File: config.mk
export PLATFORM = ihp-sg13g2
export DESIGN_NAME = door_timer
export DESIGN_NICKNAME = d
export VERILOG_FILES = /design/src/rtl/door_pkg.sv /design/src/rtl/door_timer_tick_detect.sv /design/src/rtl/door_timer.sv
export SDC_FILE = /design/constraint.sdc
export NUM_CORES = 1
export LEC_CHECK = 0
export ABC_AREA = 1
export BUFFER_PORTS_ARGS = -buffer_cell sg13g2_buf_2
export CAP_MARGIN = 20
export CORE_AREA = 22 22 85 88
export DETAILED_ROUTE_END_ITERATION = 10
export DIE_AREA = 0 0 107 110
export GPL_ROUTABILITY_DRIVEN = 0
export SETUP_SLACK_MARGIN = 0.3
export SLEW_MARGIN = 0
export SYNTH_ARGS = -nofsm -noshare
export SYNTH_HDL_FRONTEND = slang
export SYNTH_SLANG_ARGS = --single-unit
File: constraint.sdc
create_clock -name clk -period 1.9 [get_ports clk]
set_input_delay 0.095 -clock clk [delete_from_list [all_inputs] [get_ports clk]]
set_output_delay 0.095 -clock clk [all_outputs]
set_load 0.01 [all_outputs]
File: src/rtl/door_pkg.sv
`default_nettype none
// ============================================================================
// Module   : door_pkg
// Purpose  : Shared types and default timing constants for the door timer.
//            state_t uses the externally visible 2-bit state encoding.
// Revision : 1.0 - initial release
// ============================================================================
package door_pkg;

    typedef enum logic [1:0] {
        ST_IDLE    = 2'd0,
        ST_OPENING = 2'd1,
        ST_HOLD    = 2'd2,
        ST_CLOSING = 2'd3
    } state_t;

    // Default phase lengths, in slow-clock ticks, and counter width.
    localparam int c_open_ticks_dflt  = 4;
    localparam int c_hold_ticks_dflt  = 8;
    localparam int c_close_ticks_dflt = 4;
    localparam int c_tw_dflt          = 8;

endpackage : door_pkg
`default_nettype wire

File: src/rtl/door_timer_tick_detect.sv
`default_nettype none
// ============================================================================
// Module   : tick_detect
// Purpose  : Rising-edge detector for the divided slow clock. Produces a
//            one-clk-wide tick for every slow-clock rising edge.
// Ports    : slow_clk      in  divided clock level
//            past_slow_clk in  slow_clk delayed by one clk
//            tick          out one-clk pulse per slow-clock rising edge
// Revision : 1.0 - initial release
// ============================================================================
module tick_detect (
    input  logic slow_clk,
    input  logic past_slow_clk,
    output logic tick
);

    assign tick = slow_clk & ~past_slow_clk;

endmodule : tick_detect
`default_nettype wire

File: src/rtl/door_timer.sv
`default_nettype none
// ============================================================================
// Module   : door_timer
// Purpose  : Door motor sequencer IDLE -> OPENING -> HOLD -> CLOSING -> IDLE,
//            each timed phase measured in slow-clock ticks.
// Ports    : clk           in  system clock, posedge
//            n_rst         in  asynchronous active-low reset
//            slow_clk      in  divided clock level
//            past_slow_clk in  slow_clk delayed one clk
//            open_req      in  open / keep-open request (level)
//            obstruct      in  door sensor blocked (level)
//            motor_open    out high in OPENING
//            motor_close   out high in CLOSING
//            door_open     out high in HOLD
//            busy          out high outside IDLE
//            done          out one-clk pulse on CLOSING -> IDLE
//            state         out current state encoding
// Config   : DOOR_OBSTRUCT_REOPEN_EN - when defined, obstruct in CLOSING
//            reopens the door exactly like open_req.
// Revision : 1.0 - initial release
// ============================================================================
module door_timer
    import door_pkg::*;
#(
    parameter int OPEN_TICKS  = c_open_ticks_dflt,
    parameter int HOLD_TICKS  = c_hold_ticks_dflt,
    parameter int CLOSE_TICKS = c_close_ticks_dflt,
    parameter int TW          = c_tw_dflt
) (
    input  logic       clk,
    input  logic       n_rst,
    input  logic       slow_clk,
    input  logic       past_slow_clk,
    input  logic       open_req,
    input  logic       obstruct,
    output logic       motor_open,
    output logic       motor_close,
    output logic       door_open,
    output logic       busy,
    output logic       done,
    output logic [1:0] state
);

    // Terminal counter values: a phase of N ticks ends on the tick seen
    // while the counter holds N-1, so the counter never exceeds N-1.
    localparam logic [TW-1:0] c_open_last  = TW'(OPEN_TICKS - 1);
    localparam logic [TW-1:0] c_hold_last  = TW'(HOLD_TICKS - 1);
    localparam logic [TW-1:0] c_close_last = TW'(CLOSE_TICKS - 1);

    state_t        r_state;
    logic [TW-1:0] r_cnt;
    logic          r_done;

    state_t        w_state_next;
    logic [TW-1:0] w_cnt_next;
    logic          w_done_next;
    logic          w_tick;
    logic          w_reopen;

    tick_detect u_tick_detect (
        .slow_clk      (slow_clk),
        .past_slow_clk (past_slow_clk),
        .tick          (w_tick)
    );

    // Conditions that abort CLOSING and send the door back to OPENING.
`ifdef DOOR_OBSTRUCT_REOPEN_EN
    assign w_reopen = open_req | obstruct;
`else
    assign w_reopen = open_req;
`endif

    always_comb begin
        w_state_next = r_state;
        w_cnt_next   = r_cnt;
        w_done_next  = 1'b0;
        case (r_state)
            ST_IDLE: begin
                if (open_req) begin
                    w_state_next = ST_OPENING;
                    w_cnt_next   = '0;
                end
            end
            ST_OPENING: begin
                if (w_tick) begin
                    if (r_cnt == c_open_last) begin
                        w_state_next = ST_HOLD;
                        w_cnt_next   = '0;
                    end else begin
                        w_cnt_next = r_cnt + 1'b1;
                    end
                end
            end
            ST_HOLD: begin
                // Any request or obstruction restarts the hold time.
                if (open_req || obstruct) begin
                    w_cnt_next = '0;
                end else if (w_tick) begin
                    if (r_cnt == c_hold_last) begin
                        w_state_next = ST_CLOSING;
                        w_cnt_next   = '0;
                    end else begin
                        w_cnt_next = r_cnt + 1'b1;
                    end
                end
            end
            ST_CLOSING: begin
                // Reopen takes priority even over the final closing tick.
                if (w_reopen) begin
                    w_state_next = ST_OPENING;
                    w_cnt_next   = '0;
                end else if (w_tick) begin
                    if (r_cnt == c_close_last) begin
                        w_state_next = ST_IDLE;
                        w_cnt_next   = '0;
                        w_done_next  = 1'b1;
                    end else begin
                        w_cnt_next = r_cnt + 1'b1;
                    end
                end
            end
            default: begin
                w_state_next = ST_IDLE;
                w_cnt_next   = '0;
            end
        endcase
    end

    always_ff @(posedge clk or negedge n_rst) begin
        if (!n_rst) begin
            r_state <= ST_IDLE;
            r_cnt   <= '0;
            r_done  <= 1'b0;
        end else begin
            r_state <= w_state_next;
            r_cnt   <= w_cnt_next;
            r_done  <= w_done_next;
        end
    end

    // Outputs decode only registered state, so reset clears them at once.
    assign motor_open  = (r_state == ST_OPENING);
    assign motor_close = (r_state == ST_CLOSING);
    assign door_open   = (r_state == ST_HOLD);
    assign busy        = (r_state != ST_IDLE);
    assign done        = r_done;
    assign state       = r_state;

endmodule : door_timer
`default_nettype wire
After elaboration in Yosys (flattened, before gate mapping)
Index checks and enable logic that the tools add are counted.
Word-level totals
  bits in registers: 11
  input port bits: 6
Operators by class
  $add $sub $neg: 1
  eq/ne operators: 14
  muxes and demuxes: 22
  bitwise logic cells: 2
  reduce and logical (&&, ||, !) cells: 5
Operator list (count)
  two-way mux 8 bit: 7
  one-hot mux 8 bit (4 select lines): 1
  two-way mux 2 bit: 9
  adder 8 x 1 -> 8 bit (second input constant): 1
  equality test 8 x 2 -> 1 bit (second input constant): 1
  equality test 8 x 3 -> 1 bit (second input constant): 1
  != test 2 x 1 -> 1 bit (second input constant): 4
  one-hot mux 2 bit (4 select lines): 1
  AND reduction 8 bit: 1
  != test 3 x 2 -> 1 bit (second input constant): 2
  equality test 2 bit (second input constant): 2
  two-way mux 1 bit: 4
  != test 2 bit (second input constant): 2
  != test 3 x 1 -> 1 bit (second input constant): 1
  equality test 2 x 1 -> 1 bit (second input constant): 1
  logical NOT 2 bit: 1
  AND reduction 2 bit: 1
  nonzero test 2 bit: 1
  bitwise AND 1 bit: 1
  logical OR 1 bit: 1
  NOT 1 bit: 1

Logic depth before layout (Yosys ltp)
Gate-level depths: netlist (run 1).
  depth in word-level cells: 5
  gate-level depth with buffers: 10

Hierarchy
A second synthesis (run 1) with hierarchy kept.
Second synthesis, totals
  cells, all modules: 97
  area, all modules: 1253.7 sq um
By module, submodules not included
  door_timer: instances 1, cells each 95, area an instance 1235.5 sq um
  tick_detect: instances 1, cells each 2, area an instance 18.1 sq um

Worst setup path after synthesis (run 1)
No wires, ideal clock.
  path kind: register to register
  from: register r_state[0], in the netlist state[0]
  to: register r_cnt[4]
  arrival: 0.780 ns
  setup slack: 0.992 ns
  cell stages (with the launch flop): 9
  buffers on the path: 0
  clock period less this slack: 0.908 ns
  cells stage by stage: dfrbpq_1 > inv_4 > a21oi_1 > inv_1 > nand2_2 > nand3_1 > inv_2 > nand3b_1 > o21ai_1
On the way
  longest elaborated chain between the ends: 3
  elaborated cells on any way between the ends: 8
Ends and longest elaborated chain
  from (decl): line door_timer.sv:50  | state_t r_state;
  from (signal assigned): line door_timer.sv:135  | r_state <= w_state_next;
  equality test 2 bit or logical NOT 2 bit (tied branches): line door_timer.sv:77  | case (r_state)
  != test 3 x 1 -> 1 bit (no source line) or != test 2 bit (tied branches)
  AND reduction 2 bit (no source line)
  to (signal assigned): line door_timer.sv:136  | r_cnt <= w_cnt_next;
  to (decl): line door_timer.sv:51  | logic [TW-1:0] r_cnt;
Parallel ways exist; a longest one is shown, timed or not.
A chain may end at the register's enable or synchronous reset.

Worst setup path after layout (run 1)
  from: register r_state[0], in the netlist state[0]
  to: register r_cnt[3]
Same word-level chain as after synthesis.

==> out/qor.log, run 1 <==
[timing] setup skew after layout 0.00116 ns
[logic_synthesis] Mapped Cells 105
[floorplan] die footprint 0.0118 mm²
[floorplan] number of top-level pins 13
[floorplan] placeable core region 0.00404 mm²
[logic_synthesis] synthesized netlist net count 111
[logic_synthesis] Ys Warns 1
[global_route] global-route wire length before repair 3760 µm
[route] drt wl/cell 18.3 µm
[final_layout] share of layout cells above drive strength 1 0.270
[logic_synthesis] flip-flop and latch count after synthesis 11
[timing] final count of hold timing violations 0
[clock_tree] cts bufs inserted 3
[final_layout] total number of nets in the final design 129
[global_route] vias in the first global route 663
[global_route] antenna violations before repair 0
[logic_synthesis] count of distinct cell types in the synthesized netlist 18
[critical_path] R2R cell count 8
[route] final wirelength 2240 µm
[critical_path] crit path cell chain inv_4 > a21oi_1 > inv_1 > nand2_2 > nand3_1 > inv_2 > nand4_1 > nand2_1
[route] Via Count 650
[placed_design] HPWL after DPL 1880 µm
[route] post-DR vias/cell 5.33
[timing] Final Critical Period 1.11 ns
[logic_synthesis] Seq/Total Area, Yosys 0.404
[timing] Final Cycle Share 0.585
[final_layout] finished layout cell area 0.00148 mm²
[clock_tree] CTS Root Buffer Type buf_2
[placed_design] Post-Place Cell Area 0.00145 mm²
[timing] final worst-path setup slack 0.788 ns
[timing] upper clock frequency limit 899 MHz
[placed_design] Post-Place Worst Slack 0.810 ns
[final_layout] final antenna diode count 0
[critical_path] CP Capture Type flop
[route] number of routed nets with antenna violations 0
[critical_path] required time of the worst setup path 1.95 ns
[timing] setup repair after global routing missed its margin no
[power_and_ir_drop] cell area power density 505 mW/mm²
[clock_tree] clock buffer depth 2
[timing] Pins Over Slew Limit 0
[clock_tree] CTS HTree Levels 1
[route] drt initial violations 44
[timing] worst-case headroom to the max-slew limit 0.906
[critical_path] Largest stage delay, worst path 0.27 ns
[clock_tree] TritonCTS sink count 11
[placed_design] number of port buffers 12
[run] Maximum Capacitance Violations 0
[timing] slew at the pin closest to its max-slew limit 0.236 ns
[critical_path] category of the most critical setup path flop to flop
[timing] Finish-stage setup viols 0
[floorplan] starting utilization of the core area 0.330
[floorplan] width of the chip 107 µm
[critical_path] worst-path cell with the longest stage delay dfrbpq_1
[clock_tree] Post-CTS Repair Setup Buffers 0
[floorplan] height of the die 110 µm
[critical_path] data arrival time of the worst path 1.16 ns
[critical_path] sort of element at the start of the critical path flop
[clock_tree] number of instances resized during post-cts repair 0
[clock_tree] hold bufs inserted after CTS 0
[logic_synthesis] top flip-flop cell by instance count after synthesis dfrbpq_1
[global_route] maximum number of pins on one net before global-route repair 9
[power_and_ir_drop] leak pwr 165 nW
[global_route] GRT Residual Overflow 0
[route] residual DRC count 0
[floorplan] std cell rows 17
[critical_path] end of the worst register-to-register path r_cnt[3]
[critical_path] CP Buf/Inv Count 3
[critical_path] source of the worst register-to-register timing path state[0]
[power_and_ir_drop] worst ir drop on vdd 2260 µV
[logic_synthesis] mean area per synthesized cell 12.7 µm²
[critical_path] maximum fanout along the worst path 6
[final_layout] area growth from synthesis to layout 11.2%
[critical_path] reg2reg setup slack 0.79 ns
[timing] setup TNS after final layout 0 ns
[status] result of the run finished, final reports clean
[final_layout] core utilization of the finished layout 0.367
[floorplan] tapcell count 0
[timing] WHS 0.116 ns
[clock_tree] clock latency at the later pin of the worst-skew pair 0.17 ns
[logic_synthesis] Post-Syn Area 0.00133 mm²
[critical_path] largest delay contributor family on the critical path simple AND/OR/NAND/NOR gates
[min_path] worst hold path class primary input to asynchronous set/reset pin
[global_route] Total GRT Usage 0.0290
[clock_tree] clock-pin slew reported for the worst setup and hold paths after clock tree synthesis 0.06 ns
[route] router iterations before antenna repair 4
[clock_tree] clock tree from TritonCTS built
[timing] number of max-fanout violations in the final report 0
## flip-flops by register name, indices dropped and copies added (netlist names)
name and count:
done 1, r_cnt 8, state 2
## cells in the mapped netlist, types with 2 or more instances
| master | number | area (µm²) |
|---|---|---|
| nand2_1 | 27 | 196 |
| nand3_1 | 12 | 109 |
| dfrbpq_1 | 11 | 539 |
| inv_1 | 11 | 59.9 |
| a21oi_1 | 6 | 54.4 |
| nand2_2 | 6 | 65.3 |
| nor2_1 | 6 | 43.5 |
| o21ai_1 | 6 | 54.4 |
| nor2_2 | 4 | 43.5 |
| inv_2 | 3 | 21.8 |
| nor2b_1 | 3 | 27.2 |
| nor2b_2 | 3 | 38.1 |
| nand2b_1 | 2 | 18.1 |
## stage by stage
stage	std cells	total power, W
finish	122	0.000749
global route	122	0.000796
CTS	122	0.000757
detailed placement	118	0.000678
global placement	118	0.000677
floorplan	105	0.000586
## area by class of cell
| type | count | area, µm² |
|---|---|---|
| Fill cell | 271 | 2560 |
| Multi-Input combinational cell | 79 | 702 |
| Sequential cell | 11 | 539 |
| Timing Repair Buffer | 13 | 116 |
| Inverter | 15 | 92.5 |
| Clock buffer | 3 | 27.2 |
| Clock inverter | 1 | 5.44 |
## cell usage in the layout, fill, tap and decap left out, drive strengths merged
cell,netlist,layout
nor2b,6,6
dfrbpq,11,11
nand4,1,1
a21oi,6,6
xnor2,1,1
o21ai,6,6
nand2b,3,3
inv,15,16
nand3b,1,1
buf,0,16
nor2,10,10
nand3,12,12
nand2,33,33
## power breakdown
part | internal, W | switching (W)
Sequential | 0.000361 | 0.0000290
Combinational | 0.000113 | 0.000164
Clock | 0.0000331 | 0.0000484
Total | 0.000507 | 0.000242
## how the worst max path moves through the flow
stage	from	to	slack, ns	depth (start not counted)
6_report	state[0]	r_cnt[3]	0.79	8
5_1_grt	state[0]	r_cnt[1]	0.68	8
4_1_cts	state[0]	r_cnt[3]	0.78	8
3_5_place_dp	state[0]	r_cnt[3]	0.81	8
3_3_place_gp	state[0]	r_cnt[3]	0.79	8
2_1_floorplan	state[0]	r_cnt[4]	0.99	8
## cells by family (layout without fill, tap and decap cells)
kind of cell	after synthesis	after routing	share of synthesized area
and+or+nand+nor	66	66	0.434
xor gates and xnor gates	1	1	0.0109
DFF	11	11	0.404
AOI/OAI and AO/OA	12	12	0.0816
buffers and inverters	15	32	0.0694
## per-layer routing
layer / up-vias / track usage / wire (µm) / part of all wire
Metal4: 0 / 0 / 97 / 0.043
Metal2: 266 / 0.0805 / 1280 / 0.57
Metal3: 10 / 0.0401 / 863 / 0.39
Metal1: 374 / - / - / -
Metal5: - / 0 / 0 / 0
Note: power is estimated with default switching activity, not from simulation.
==> inputs of run 2 (changes only) <==
==> constraint.sdc (replaced) <==
create_clock -name clk -period 0.91 [get_ports clk]
set_input_delay 0.0455 -clock clk [delete_from_list [all_inputs] [get_ports clk]]
set_output_delay 0.0455 -clock clk [all_outputs]
set_load 0.01 [all_outputs]
==> run 2 against run 1 <==
  * The flow now finishes with violations (negative setup slack)
  * Critical endpoint is now r_cnt[4]
  * Fmax rose by 5.4%
  * Sequential share of layout area decreased by 9.0 points
  * Cell count grew 41%
  * Largest power group is now combinational cells
  * Sequential cell count is the same
  * Clock skew is 0.0051 ns higher
  * Non-clock buffer count is 50 higher
==> out/qor.log, run 2 (synthesized netlist as in run 1, its figures left out) <==
[final_layout] share of layout cells above drive strength 1 0.360 [+0.0900]
[status] violations in the final reports negative setup slack
[floorplan] height of the die 110 µm [unchanged]
[critical_path] worst-path cell with the longest stage delay dfrbpq_2
[critical_path] crit path cell chain inv_4 > nand2_2 > inv_2 > nand2_2 > buf_1 > o21ai_1 > nor2b_2 > buf_1 > o21ai_1
[clock_tree] clock buffer depth 2 [unchanged]
[floorplan] placeable core region 0.00404 mm² [unchanged]
[critical_path] CP Buf/Inv Count 4 [+1]
[critical_path] reg2reg setup slack -0.15 ns [-0.93 ns]
[timing] worst-case headroom to the max-slew limit 0.929 [+0.0228]
[final_layout] final instance count without filler cells 172 [+41%]
[timing] upper clock frequency limit 947 MHz [+5.4%]
[critical_path] CP Capture Type flop
[clock_tree] clock latency at the later pin of the worst-skew pair 0.17 ns [about the same]
[route] router iterations before antenna repair 4 [unchanged]
[clock_tree] CTS Root Buffer Type buf_2
[final_layout] area growth from synthesis to layout 52.0%
[final_layout] Reg area 555 µm² [+3.0%]
[placed_design] HPWL after DPL 2240 µm [+19%]
[floorplan] die footprint 0.0118 mm² [unchanged]
[clock_tree] hold bufs inserted after CTS 0 [unchanged]
[timing] Final Cycle Share 1.16 [+0.574]
[critical_path] category of the most critical setup path flop to flop
[clock_tree] clock tree from TritonCTS built
[timing] Finish-stage setup viols 11 [+11]
[final_layout] total number of nets in the final design 179 [+39%]
[power_and_ir_drop] cell area power density 1090 mW/mm² [+120%]
[timing] number of max-fanout violations in the final report 0 [unchanged]
[final_layout] core utilization of the finished layout 0.502 [+0.135]
[status] result of the run finished, violations left
[clock_tree] TritonCTS sink count 11 [unchanged]
[placed_design] number of port buffers 12 [unchanged]
[power_and_ir_drop] worst ir drop on vdd 6830 µV [+200%]
[route] drt initial violations 49 [+11%]
[timing] final count of hold timing violations 0 [unchanged]
[route] number of routed nets with antenna violations 0 [unchanged]
[critical_path] sort of element at the start of the critical path flop
[global_route] antenna violations before repair 0 [unchanged]
[timing] Pins Over Slew Limit 0 [unchanged]
[final_layout] max reg flops 8 [unchanged]
[global_route] vias in the first global route 856 [+29%]
[timing] setup repair after global routing missed its margin yes
[timing] Final Critical Period 1.06 ns [-0.0569 ns]
[min_path] worst hold path class primary input to asynchronous set/reset pin
[final_layout] layout filler cell count 233 [-14%]
[floorplan] starting utilization of the core area 0.330 [unchanged]
[timing] slew at the pin closest to its max-slew limit 0.179 ns [-0.0573 ns]
[final_layout] most frequent standard cell in the layout excluding fill and tap cells buf_1
[critical_path] source of the worst register-to-register timing path state[0]
[critical_path] data arrival time of the worst path 1.10 ns [-0.06 ns]
[placed_design] Inst Count DP 145 [+23%]
[critical_path] maximum fanout along the worst path 3 [-3]
[run] Maximum Capacitance Violations 0 [unchanged]
[timing] final worst-path setup slack -0.145 ns [-0.933 ns]
[route] residual DRC count 0 [unchanged]
[final_layout] most frequent cells in the layout buf_1 (44), nand2_1 (22), buf_2 (15), nand3_1 (12)
[route] Via Count 941 [+45%]
[floorplan] std cell rows 17 [unchanged]
[global_route] Total GRT Usage 0.0400 [+0.0110]
[timing] WHS 0.0675 ns [-0.0488 ns]
[clock_tree] cts bufs inserted 3 [unchanged]
[floorplan] number of top-level pins 13 [unchanged]
[floorplan] width of the chip 107 µm [unchanged]
[final_layout] Reg with most FFs r_cnt
[global_route] maximum number of pins on one net before global-route repair 9 [unchanged]
[timing] setup skew after layout 0.00627 ns [+0.00511 ns]
[floorplan] tapcell count 0 [unchanged]
[route] final wirelength 3610 µm [+61%]
[final_layout] area of combinational cells with multiple inputs 751 µm² [+7.0%]
[route] drt wl/cell 21.0 µm [+14%]
[global_route] GRT Residual Overflow 0 [unchanged]
[final_layout] final antenna diode count 0 [unchanged]
[global_route] global-route wire length before repair 5080 µm [+35%]
[clock_tree] CTS HTree Levels 1 [unchanged]
[route] post-DR vias/cell 5.47 [+2.7%]
[critical_path] end of the worst register-to-register path r_cnt[4]
[critical_path] largest delay contributor family on the critical path buffers and inverters
[clock_tree] clock-pin slew reported for the worst setup and hold paths after clock tree synthesis 0.07 ns [about the same]
[critical_path] Largest stage delay, worst path 0.21 ns [-0.06 ns]
[critical_path] R2R cell count 9 [+1]
[critical_path] required time of the worst setup path 0.96 ns [-0.99 ns]
[timing] setup TNS after final layout -1.23 ns [-1.23 ns]
[power_and_ir_drop] leak pwr 141 nW [-15%]
run 2: routing by layer:
layer / part of all wire / track usage / wire, µm
Metal5: 0 / 0 / 0
Metal3: 0.33 / 0.0487 / 1200
Metal4: 0.083 / 0.00613 / 298
Metal2: 0.58 / 0.113 / 2110
run 2: worst reg2reg max path: stages (launching register included):
cell and delay, ns:
dfrbpq_2 0.21, inv_4 0.03, nand2_2 0.06, inv_2 0.04
nand2_2 0.06, buf_1 0.09, o21ai_1 0.16, nor2b_2 0.11
buf_1 0.09, o21ai_1 0.08
run 2: where the power goes:
| part | switching, W | internal, W |
|---|---|---|
| Sequential | 0.0000391 | 0.000766 |
| Combinational | 0.000589 | 0.000637 |
| Clock | 0.000109 | 0.0000695 |
| Total | 0.000737 | 0.00147 |
run 2: worst max path at each step:
stage              from  cells past startpoint       end  slack (ns)
6_report       state[0]                      9  r_cnt[4]       -0.15
5_1_grt        state[0]                     10  r_cnt[1]       -0.22
4_1_cts        state[0]                      9  r_cnt[1]       -0.06
3_5_place_dp   state[0]                      8  r_cnt[5]       -0.07
3_3_place_gp   state[0]                      9  r_cnt[4]       -0.03
2_1_floorplan  state[0]                      9  r_cnt[4]        0.04
run 2: cell type report:
cell class,count,area share
multi-input cells,79,0.371
repair buffers,63,0.293
inverters,15,0.0466
flip-flops and latches,11,0.274
clock inverters,1,0.00269
clock buffers,3,0.0134
run 2: what timing repair did:
| action | in CTS | in global routing |
|---|---|---|
| cloned | 0 | 0 |
| setup buffers | 17 | 6 |
| pin swaps | 8 | 3 |
| gates resized for setup | 14 | 13 |
| setup endpoints to repair | 17 | 17 |
run 2: through the flow:
step           power, W  cell area (µm²)  worst slack (ns)
3_3_place_gp    0.00153             1660           -0.0253
4_1_cts         0.00190             1890           -0.0577
6_report        0.00221             2030            -0.145
3_5_place_dp    0.00154             1660           -0.0685
5_1_grt         0.00233             2030            -0.220
2_1_floorplan   0.00124             1350            0.0357
==> inputs of run 3 (changes only) <==
==> constraint.sdc (replaced) <==
create_clock -name clk -period 0.91 [get_ports clk]
set_input_delay 0.091 -clock clk [delete_from_list [all_inputs] [get_ports clk]]
set_output_delay 0.091 -clock clk [all_outputs]
set_load 0.01 [all_outputs]
==> run 3 against run 2 <==
  * The flow still finishes with violations (negative setup slack)
  * Register-to-register slack improved by 0.05 ns
  * Sequential power about the same
  * Fmax increased by 5.3%
  * Worst hold slack improved by 0.048 ns
  * Sequential cell count unchanged
  * Global-route usage decreased by 0.42 points
  * Clock-buffer cell count unchanged
  * Critical path depth increased by 1
==> out/qor.log, run 3 (synthesized netlist as in run 1, its figures left out) <==
[status] result of the run finished, violations left
[status] violations in the final reports negative setup slack
[route] post-DR vias/cell 5.01 [-8.5%]
[placed_design] HPWL after DPL 2280 µm [+1.5%]
[timing] setup skew after layout 0.00364 ns [-0.00263 ns]
[route] drt initial violations 43 [-12%]
[timing] upper clock frequency limit 997 MHz [+5.3%]
[min_path] worst hold path class primary input to asynchronous set/reset pin
[timing] slew at the pin closest to its max-slew limit 0.147 ns [-0.0321 ns]
[clock_tree] clock buffer depth 2 [unchanged]
[global_route] Total GRT Usage 0.0358 [-0.00422]
[final_layout] final antenna diode count 0 [unchanged]
[route] Via Count 836 [-11%]
[power_and_ir_drop] cell area power density 999 mW/mm² [-8.4%]
[critical_path] category of the most critical setup path flop to flop
[clock_tree] clock tree from TritonCTS built
[final_layout] most frequent cells in the layout buf_1 (41), nand2_1 (22), buf_2 (19), nand3_1 (12)
[clock_tree] TritonCTS sink count 11 [unchanged]
[floorplan] height of the die 110 µm [unchanged]
[floorplan] starting utilization of the core area 0.330 [unchanged]
[critical_path] sort of element at the start of the critical path flop
[critical_path] required time of the worst setup path 0.97 ns [about the same]
[final_layout] most frequent standard cell in the layout excluding fill and tap cells buf_1
[clock_tree] clock latency at the later pin of the worst-skew pair 0.17 ns [about the same]
[power_and_ir_drop] worst ir drop on vdd 26600 µV [+290%]
[timing] number of max-fanout violations in the final report 0 [unchanged]
[final_layout] Reg with most FFs r_cnt
[final_layout] max reg flops 8 [unchanged]
[final_layout] area growth from synthesis to layout 41.8%
[placed_design] Post-Place Worst Slack -0.0698 ns [-0.00137 ns]
[clock_tree] clock-pin slew reported for the worst setup and hold paths after clock tree synthesis 0.07 ns [about the same]
[floorplan] tapcell count 0 [unchanged]
[global_route] GRT Residual Overflow 0 [unchanged]
[timing] Pins Over Slew Limit 0 [unchanged]
[timing] worst-case headroom to the max-slew limit 0.942 [+0.0128]
[floorplan] std cell rows 17 [unchanged]
[route] residual DRC count 0 [unchanged]
[route] length of routed Metal4 wiring 67 µm [-78%]
[floorplan] die footprint 0.0118 mm² [unchanged]
[final_layout] total number of nets in the final design 174 [-2.8%]
[route] Metal2 Routed Length 1770 µm [-16%]
[clock_tree] CTS HTree Levels 1 [unchanged]
[timing] Final Cycle Share 1.10 [-0.0581]
[critical_path] CP startpoint state[0]
[clock_tree] cts bufs inserted 3 [unchanged]
[final_layout] core utilization of the finished layout 0.468 [-0.0337]
[route] Metal3 wire len 1030 µm [-14%]
[global_route] antenna violations before repair 0 [unchanged]
[floorplan] width of the chip 107 µm [unchanged]
[timing] Final Critical Period 1.00 ns [-0.0528 ns]
[floorplan] placeable core region 0.00404 mm² [unchanged]
[final_layout] share of layout cells above drive strength 1 0.341 [-0.0191]
[final_layout] layout filler cell count 266 [+14%]
[route] final wirelength 2870 µm [-20%]
[route] number of routed nets with antenna violations 0 [unchanged]
[placed_design] number of port buffers 12 [unchanged]
[timing] setup repair after global routing missed its margin yes
[critical_path] data arrival time of the worst path 1.06 ns [-0.04 ns]
[critical_path] reg2reg setup slack -0.09 ns [+0.05 ns]
[clock_tree] hold bufs inserted after CTS 0 [unchanged]
[timing] Finish-stage setup viols 8 [-3]
[clock_tree] CTS Root Buffer Type buf_2
[critical_path] source of the worst register-to-register timing path state[0]
[global_route] maximum number of pins on one net before global-route repair 9 [unchanged]
[timing] final count of hold timing violations 0 [unchanged]
[run] Maximum Capacitance Violations 0 [unchanged]
[power_and_ir_drop] leak pwr 140 nW [about the same]
[critical_path] maximum fanout along the worst path 3 [unchanged]
[floorplan] number of top-level pins 13 [unchanged]
[timing] final worst-path setup slack -0.0926 ns [+0.0528 ns]
[route] router iterations before antenna repair 4 [unchanged]
[global_route] global-route wire length before repair 4670 µm [-8.0%]
[critical_path] CP Capture Type flop
[global_route] vias in the first global route 800 [-6.5%]
[route] drt wl/cell 17.2 µm [-18%]
==> run 3: cell count changes in the layout (fill, tap and decap cells not counted) <==
cell | previous run | this run
nor2_2 | 6 | 7
buf_2 | 15 | 19
dfrbpq_1 | 2 | 4
nor2b_1 | 1 | 2
a21oi_2 | 3 | 2
nor2_1 | 4 | 3
dfrbpq_2 | 9 | 7
buf_8 | 7 | 1
buf_1 | 44 | 41
nor2b_2 | 5 | 4
a21oi_1 | 3 | 4
==> run 3: where the power goes <==
part           internal (W)  total [W]  switching, W
sequential         0.000765   0.000804     0.0000388
clock             0.0000696   0.000182      0.000112
combinational      0.000415   0.000902      0.000487
==> run 3: area by class of cell <==
cell class	instances	area, µm²	share of cell area
multi-input combinational	79	746	0.394
clock inverter	1	5.44	0.00288
inverter	15	94.3	0.0499
clock buffer	3	27.2	0.0144
timing repair buffer	58	466	0.247
sequential	11	552	0.292
==> run 3: worst max-delay path: stages, from the launching register on <==
cell and delay (ns):
dfrbpq_2 0.21, inv_4 0.03, nand2_2 0.07, inv_2 0.05
nand2_2 0.06, nand2_2 0.04, nand3_1 0.14, buf_1 0.11
a21oi_2 0.06, nand3_1 0.08, nand2_1 0.04
==> run 3: path summary, 6_finish.rpt <==
| kind | to | depth (start not counted) |
|---|---|---|
| min reg2reg | r_cnt[4] | 2 |
| max reg2reg | r_cnt[6] | 10 |
| min in group clk | done | 3 |
| max | r_cnt[6] | 10 |
| min | r_cnt[6] | 1 |
| max in group asynchronous | r_cnt[3] | 2 |
==> run 3: timing repair <==
item | 4_1_cts | 5_1_grt
pin swaps | 8 | 6
gates resized for setup | 7 | 9
gates cloned | 0 | 0
endpoints found under the setup margin | 17 | 17
setup buffers | 13 | 3
endpoints found under the hold margin | 0 | 0
==> run 3: layer usage <==
metal,part of all wire,vias to the layer above,track usage
Metal5,0,-,0
Metal4,0.023,0,0
Metal3,0.36,14,0.0497
Metal2,0.62,356,0.0989
Metal1,-,466,-
==> run 3: through the flow <==
stage | total power, W | setup TNS [ns] | instances | hold slack [ns] | area (µm²)
finish | 0.00189 | -0.460 | 167 | 0.115 | 1890
global route | 0.00203 | -1.48 | 167 | 0.105 | 1890
CTS | 0.00182 | -0.279 | 164 | 0.116 | 1830
detailed placement | 0.00156 | -0.354 | 147 | 0.297 | 1680
global placement | 0.00154 | -0.0717 | 147 | 0.296 | 1680
floorplan | 0.00124 | 0 | 105 | 0.188 | 1350
